## src/rtl/multi_conv_engine.sv

```systemverilog
// multi_conv_engine
//   Multi-channel FIR-style dot product engine. Every channel keeps a LEN-deep
//   shift window of samples. All channels share one LEN-tap kernel. Each
//   accepted input pushes one new sample per channel. The engine then spends
//   LEN cycles accumulating sum_k win_c[k] * kernel[k] for all channels in
//   parallel, and presents the per-channel results with a valid/ready handshake.
//
// Ports
//   clk          : clock, all logic on its rising edge
//   rst          : synchronous active-high reset
//   in_data      : CH samples, channel c at [c*DATA_W +: DATA_W]
//   kernel       : LEN taps, tap k at [k*DATA_W +: DATA_W] (latched on accept)
//   signed_mode  : 1 = two's-complement, 0 = unsigned (latched on accept)
//   win_clr      : zero all channel windows (only honoured in IDLE)
//   in_valid     : input handshake valid
//   in_ready     : input handshake ready (high only in IDLE and out of reset)
//   result       : CH results, channel c at [c*RES_W +: RES_W]
//   out_valid    : result valid, held until out_ready
//   out_ready    : output handshake ready
module multi_conv_engine #(
  parameter int DATA_W = 16,
  parameter int LEN    = 4,
  parameter int CH     = 2,
  parameter int RES_W  = 2*DATA_W + $clog2(LEN)
) (
  input  logic                  clk,
  input  logic                  rst,
  input  logic [CH*DATA_W-1:0]  in_data,
  input  logic [LEN*DATA_W-1:0] kernel,
  input  logic                  signed_mode,
  input  logic                  win_clr,
  input  logic                  in_valid,
  output logic                  in_ready,
  output logic [CH*RES_W-1:0]   result,
  output logic                  out_valid,
  input  logic                  out_ready
);

  localparam int TAP_W  = $clog2(LEN);
  // Product of two (DATA_W+1)-bit extended operands. The multiply is done
  // at the wider of this and RES_W, so the low RES_W bits are exact for both
  // signed and unsigned operands.
  localparam int PROD_W = 2*DATA_W + 2;
  localparam int EXT_W  = (RES_W > PROD_W) ? RES_W : PROD_W;

  localparam logic [1:0] IDLE = 2'd0;
  localparam logic [1:0] CALC = 2'd1;
  localparam logic [1:0] DONE = 2'd2;

  logic [1:0]            state_q, state_d;
  logic [TAP_W-1:0]      tap_q, tap_d;
  logic [LEN*DATA_W-1:0] kern_q, kern_d;
  logic                  sm_q, sm_d;
  logic [DATA_W-1:0]     win_q [CH][LEN];
  logic [DATA_W-1:0]     win_d [CH][LEN];
  logic [RES_W-1:0]      acc_q [CH];
  logic [RES_W-1:0]      acc_d [CH];
  logic [CH*RES_W-1:0]   result_q, result_d;

  logic                  last_tap;
  logic [DATA_W-1:0]     tap_coef;
  logic [EXT_W-1:0]      prod_full [CH];

  // Sign- or zero-extend one operand to the multiply width.
  function automatic logic [EXT_W-1:0] ext(input logic [DATA_W-1:0] v,
                                           input logic s);
    return {{(EXT_W-DATA_W){s & v[DATA_W-1]}}, v};
  endfunction

  assign in_ready  = (state_q == IDLE) && !rst;
  assign out_valid = (state_q == DONE);
  assign result    = result_q;

  assign last_tap = (tap_q == TAP_W'(LEN-1));
  assign tap_coef = kern_q[int'(tap_q)*DATA_W +: DATA_W];

  always_comb begin
    for (int c = 0; c < CH; c++) begin
      prod_full[c] = ext(win_q[c][tap_q], sm_q) * ext(tap_coef, sm_q);
    end
  end

  // NOTE: every signal written here gets its hold value first, so no path
  // leaves a variable unassigned and no latch is inferred.
  always_comb begin
    state_d  = state_q;
    tap_d    = tap_q;
    kern_d   = kern_q;
    sm_d     = sm_q;
    win_d    = win_q;
    acc_d    = acc_q;
    result_d = result_q;

    case (state_q)
      IDLE: begin
        if (in_valid) begin
          // A simultaneous clear zeroes the old contents before the shift,
          // leaving only the new sample in the window.
          for (int c = 0; c < CH; c++) begin
            win_d[c][0] = in_data[c*DATA_W +: DATA_W];
            for (int k = 1; k < LEN; k++) begin
              win_d[c][k] = win_clr ? '0 : win_q[c][k-1];
            end
            acc_d[c] = '0;
          end
          kern_d  = kernel;
          sm_d    = signed_mode;
          tap_d   = '0;
          state_d = CALC;
        end else if (win_clr) begin
          for (int c = 0; c < CH; c++) begin
            for (int k = 0; k < LEN; k++) begin
              win_d[c][k] = '0;
            end
          end
        end
      end

      CALC: begin
        for (int c = 0; c < CH; c++) begin
          acc_d[c] = acc_q[c] + prod_full[c][RES_W-1:0];
        end
        if (last_tap) begin
          // The final product is folded straight into the registered result.
          for (int c = 0; c < CH; c++) begin
            result_d[c*RES_W +: RES_W] = acc_d[c];
          end
          tap_d   = '0;
          state_d = DONE;
        end else begin
          tap_d = tap_q + 1'b1;
        end
      end

      DONE: begin
        if (out_ready) begin
          state_d = IDLE;
        end
      end

      default: state_d = IDLE;
    endcase
  end

  // NOTE: the windows and accumulators are storage arrays, but they are
  // reset anyway: a reset must leave empty windows so the next result does
  // not depend on samples from before the reset.
  always_ff @(posedge clk) begin
    if (rst) begin
      state_q  <= IDLE;
      tap_q    <= '0;
      kern_q   <= '0;
      sm_q     <= 1'b0;
      result_q <= '0;
      for (int c = 0; c < CH; c++) begin
        acc_q[c] <= '0;
        for (int k = 0; k < LEN; k++) begin
          win_q[c][k] <= '0;
        end
      end
    end else begin
      state_q  <= state_d;
      tap_q    <= tap_d;
      kern_q   <= kern_d;
      sm_q     <= sm_d;
      result_q <= result_d;
      acc_q    <= acc_d;
      win_q    <= win_d;
    end
  end

endmodule

```

## config.mk

```make
export PLATFORM = ihp-sg13g2
export DESIGN_NAME = multi_conv_engine
export DESIGN_NICKNAME = d
export VERILOG_FILES = /design/src/rtl/multi_conv_engine.sv
export SDC_FILE = /design/constraint.sdc
export NUM_CORES = 2
export LEC_CHECK = 0
export CAP_MARGIN = 40
export CELL_PAD_IN_SITES_DETAIL_PLACEMENT = 1
export CELL_PAD_IN_SITES_GLOBAL_PLACEMENT = 2
export CORE_MARGIN = 20
export CORE_UTILIZATION = 40
export CTS_CLUSTER_SIZE = 6
export DETAILED_ROUTE_END_ITERATION = 6
export DONT_BUFFER_PORTS = 1
export PLACE_DENSITY = 0.82
export REMOVE_ABC_BUFFERS = 1
export SLEW_MARGIN = 20
export SYNTH_ARGS = -nofsm -noshare
export SYNTH_HDL_FRONTEND = slang
export SYNTH_SLANG_ARGS = --single-unit
```

## constraint.sdc

```tcl
create_clock -name clk -period 14.2 [get_ports clk]
set_clock_uncertainty 0.2 [all_clocks]
set_input_delay 1.42 -clock clk [delete_from_list [all_inputs] [get_ports clk]]
set_output_delay 1.42 -clock clk [all_outputs]
set_load 0.05 [all_outputs]
```

==> impl_metrics.env <==
export IMPL_postCtsSetupRepairBufs=0
export IMPL_cp_required_ns=14.18
export IMPL_die_y_um=506
export IMPL_synth_simple_gate_area_share_pct=26.0
export IMPL_synthToLayoutAreaGrowth_pct=1.22
export IMPL_clk_path_buf_depth=3
export IMPL_drtAntennaViolNets=0
export IMPL_power_density_mw_per_mm2=33.9
export IMPL_startpoint_type="register"
export IMPL_run_status="finished, violations left"
export IMPL_crit_type="register to register"
export IMPL_ios=172
export IMPL_yosysSeqAreaShare_pct=18.8
export IMPL_path_clk_slew_ns=0.02
export IMPL_cp_top_family="compound AO/OA/AOI/OAI gates"
export IMPL_crit_top_cell="buf_1"
export IMPL_fp_dieW_um=506
export IMPL_vias=46400
export IMPL_hold_violations=0
export IMPL_p_leak_uw=7.50
export IMPL_cts_repair_resized=0
export IMPL_drt_iter0_drc=2018
export IMPL_core_mm2=0.214
export IMPL_yosys_most_used_dff="dfrbpq_1"
export IMPL_holdWs_ns=0.0995
export IMPL_dp_hpwl_um=176000
export IMPL_yosys_warnings=1
export IMPL_clock_latency_ns=0.33
export IMPL_tapCellCount=0
export IMPL_rsz0062_at_grt="false"
export IMPL_fin_nets=7454
export IMPL_fmax_mhz=141
export IMPL_synth_xor_area_share_pct=22.0
export IMPL_dr_pass1_iters=5
export IMPL_gp_congestion=0.527
export IMPL_worst_slew_pin_slew_ns=0.938
export IMPL_track_usage_pct=10.3
export IMPL_synth_compound_area_share_pct=19.8
export IMPL_max_slew_margin_pct=62.6
export IMPL_synth_top_area_share_pct=18.8
export IMPL_synth_comb_area_leader="simple AND/OR/NAND/NOR gates"
export IMPL_grt_pass1_wl_um=325000
export IMPL_drv_slew=0
export IMPL_via_per_inst=6.31
export IMPL_ys_seq_elements=333
export IMPL_tns_ns=0
export IMPL_period_share_pct=50.0
export IMPL_final_util_pct=40.9
export IMPL_power_uw=2970
export IMPL_yosys_area_top_type="dfrbpq_1"
export IMPL_start_util_pct=40.4
export IMPL_drv_fanout=1
export IMPL_design_area_mm2=0.0878
export IMPL_syn_area_mm2=0.0867
export IMPL_antenna_cells=0
export IMPL_dieArea_mm2=0.256
export IMPL_route_detailed_drc=0
export IMPL_finalCriticalPeriod_ns=7.10
export IMPL_clock_sinks=333
export IMPL_syn_avg_cell_area_um2=12.2
export IMPL_critPathSlowestCell="a221oi_1"
export IMPL_violations="max-fanout violations"
export IMPL_overflow=0
export IMPL_cap_violations=0
export IMPL_crit_fanout=8
export IMPL_placed_cell_area_mm2=0.0848
export IMPL_port_buffers=0
export IMPL_ir_drop_v=0.00196
export IMPL_layout_drive_gt1_share_pct=1.25
export IMPL_grt_pass1_vias=47300
export IMPL_grt_max_degree=299
export IMPL_htreeDepth=3
export IMPL_hp_class="register to register"
export IMPL_path_buf_inv=8
export IMPL_arrival_ns=7.08
export IMPL_max_stage_delay_ns=0.37
export IMPL_worst_setup_path_end_kind="register"
export IMPL_ys_top_cells_by_area="dfrbpq_1 (19%), xnor2_1 (16%), nand2_1 (10%)"
export IMPL_rows=122
export IMPL_wire_per_inst_um=28.8
export IMPL_drt_total_wl_um=212000
export IMPL_synth_mux_area_fraction_pct=2.68
export IMPL_hold_buffers=0
export IMPL_cts_root_buffer="buf_16"
export IMPL_netlist_instances=7131
export IMPL_antenna_found_initial=2
export IMPL_cts_buffers=65
export IMPL_setup_violations=0
export IMPL_cts_tree="done"
export IMPL_yosys_cell_types_count=40
==> layout make-up <==
type | instances | area, um2
multi-input combinational | 5896 | 61200
clock buffer | 65 | 2950
inverter | 213 | 1160
clock inverter | 2 | 12.7
timing repair buffer | 510 | 3720
fill | 16300 | 127000
sequential | 333 | 16300
tie | 333 | 2420
==> cell usage in the layout (no fill, tap or decap), types with 28 or more instances in the layout <==
cell type,count
xor2_1,361
buf_1,509
or2_1,96
buf_16,65
nor3_1,103
dfrbpq_1,333
nand2b_1,132
a221oi_1,70
or3_1,28
and3_1,35
a21o_1,158
nand3_1,145
nor2b_1,109
and2_1,113
inv_1,214
a21oi_1,537
mux4_1,50
nand2_1,1201
tiehi,333
xnor2_1,956
a22oi_1,341
o21ai_1,606
nor2_1,661
nand4_1,101
==> worst paths after layout <==
path / start / cells past startpoint / endpoint / slack, ns
worst max-delay path: tap_q[0]$_SDFFE_PP0P_ / 38 / acc_q[67]$_SDFFE_PP0P_ / 7.10
worst min-delay path: kern_q[22]$_SDFFE_PP0P_ / 2 / kern_q[22]$_SDFFE_PP0P_ / 0.1
worst max register to register: tap_q[0]$_SDFFE_PP0P_ / 38 / acc_q[67]$_SDFFE_PP0P_ / 7.10
worst min register to register: kern_q[22]$_SDFFE_PP0P_ / 2 / kern_q[22]$_SDFFE_PP0P_ / 0.1
==> logic make-up after synthesis <==
| family | count (synthesis) |
|---|---|
| AO/OA/AOI/OAI | 1719 |
| XOR/XNOR | 1317 |
| buffers and inverters | 901 |
| flip-flops | 333 |
| multiplexers | 73 |
| other | 1 |
| AND/OR/NAND/NOR | 2787 |
==> state kept, by name (all words and copies together), names as in the netlist <==
| signal | count |
|---|---|
| result | 68 |
| kern_q | 64 |
| acc_q | 68 |
| sm_q | 1 |
| tap_q | 2 |
| state_q | 2 |
| win_q | 128 |
==> stage by stage <==
| step | std cells | worst slack [ns] |
|---|---|---|
| global route | 7352 | 6.28 |
| finish | 7352 | 7.10 |
| CTS | 7351 | 7.09 |
| global placement | 7284 | 7.24 |
| floorplan | 6775 | 6.04 |
| detailed placement | 7284 | 7.06 |
==> power by group <==
part,internal [uW],switching (uW)
combinational,228,416
sequential,1300,18.4
clock,664,336
==> cells in the mapped netlist (8+ instances only) <==
cell,number
mux2_1,23
buf_1,382
or2_1,96
a21o_1,158
and2_1,113
mux4_1,50
nand4_1,101
o21ai_1,606
nand3b_1,18
nor2_1,661
a21oi_1,537
buf_16,14
buf_8,102
xnor2_1,956
or3_1,28
dfrbpq_1,333
and3_1,35
and4_1,12
nor2b_1,109
nand2b_1,132
nand2_1,1201
inv_1,213
nand3_1,145
xor2_1,361
a22oi_1,341
a221oi_1,70
nand2_2,8
buf_4,90
nor4_1,11
nor3_1,103
buf_2,100
==> routing by layer <==
layer	GRT usage, %	routed length (um)
Metal5	0	30
Metal2	25.6	115000
Metal3	16.4	91900
Metal4	0.201	5080
==> worst reg2reg max path: cells and delay by family, from the launching register on <==
family	cells	stage delay [ns]
mux	2	0.43
flops	1	0.26
simple gates	9	1.31
xor+xnor	1	0.11
buf+inv	8	1.78
compound gates	18	2.88
No activity file was read; power rests on OpenSTA's default activity.
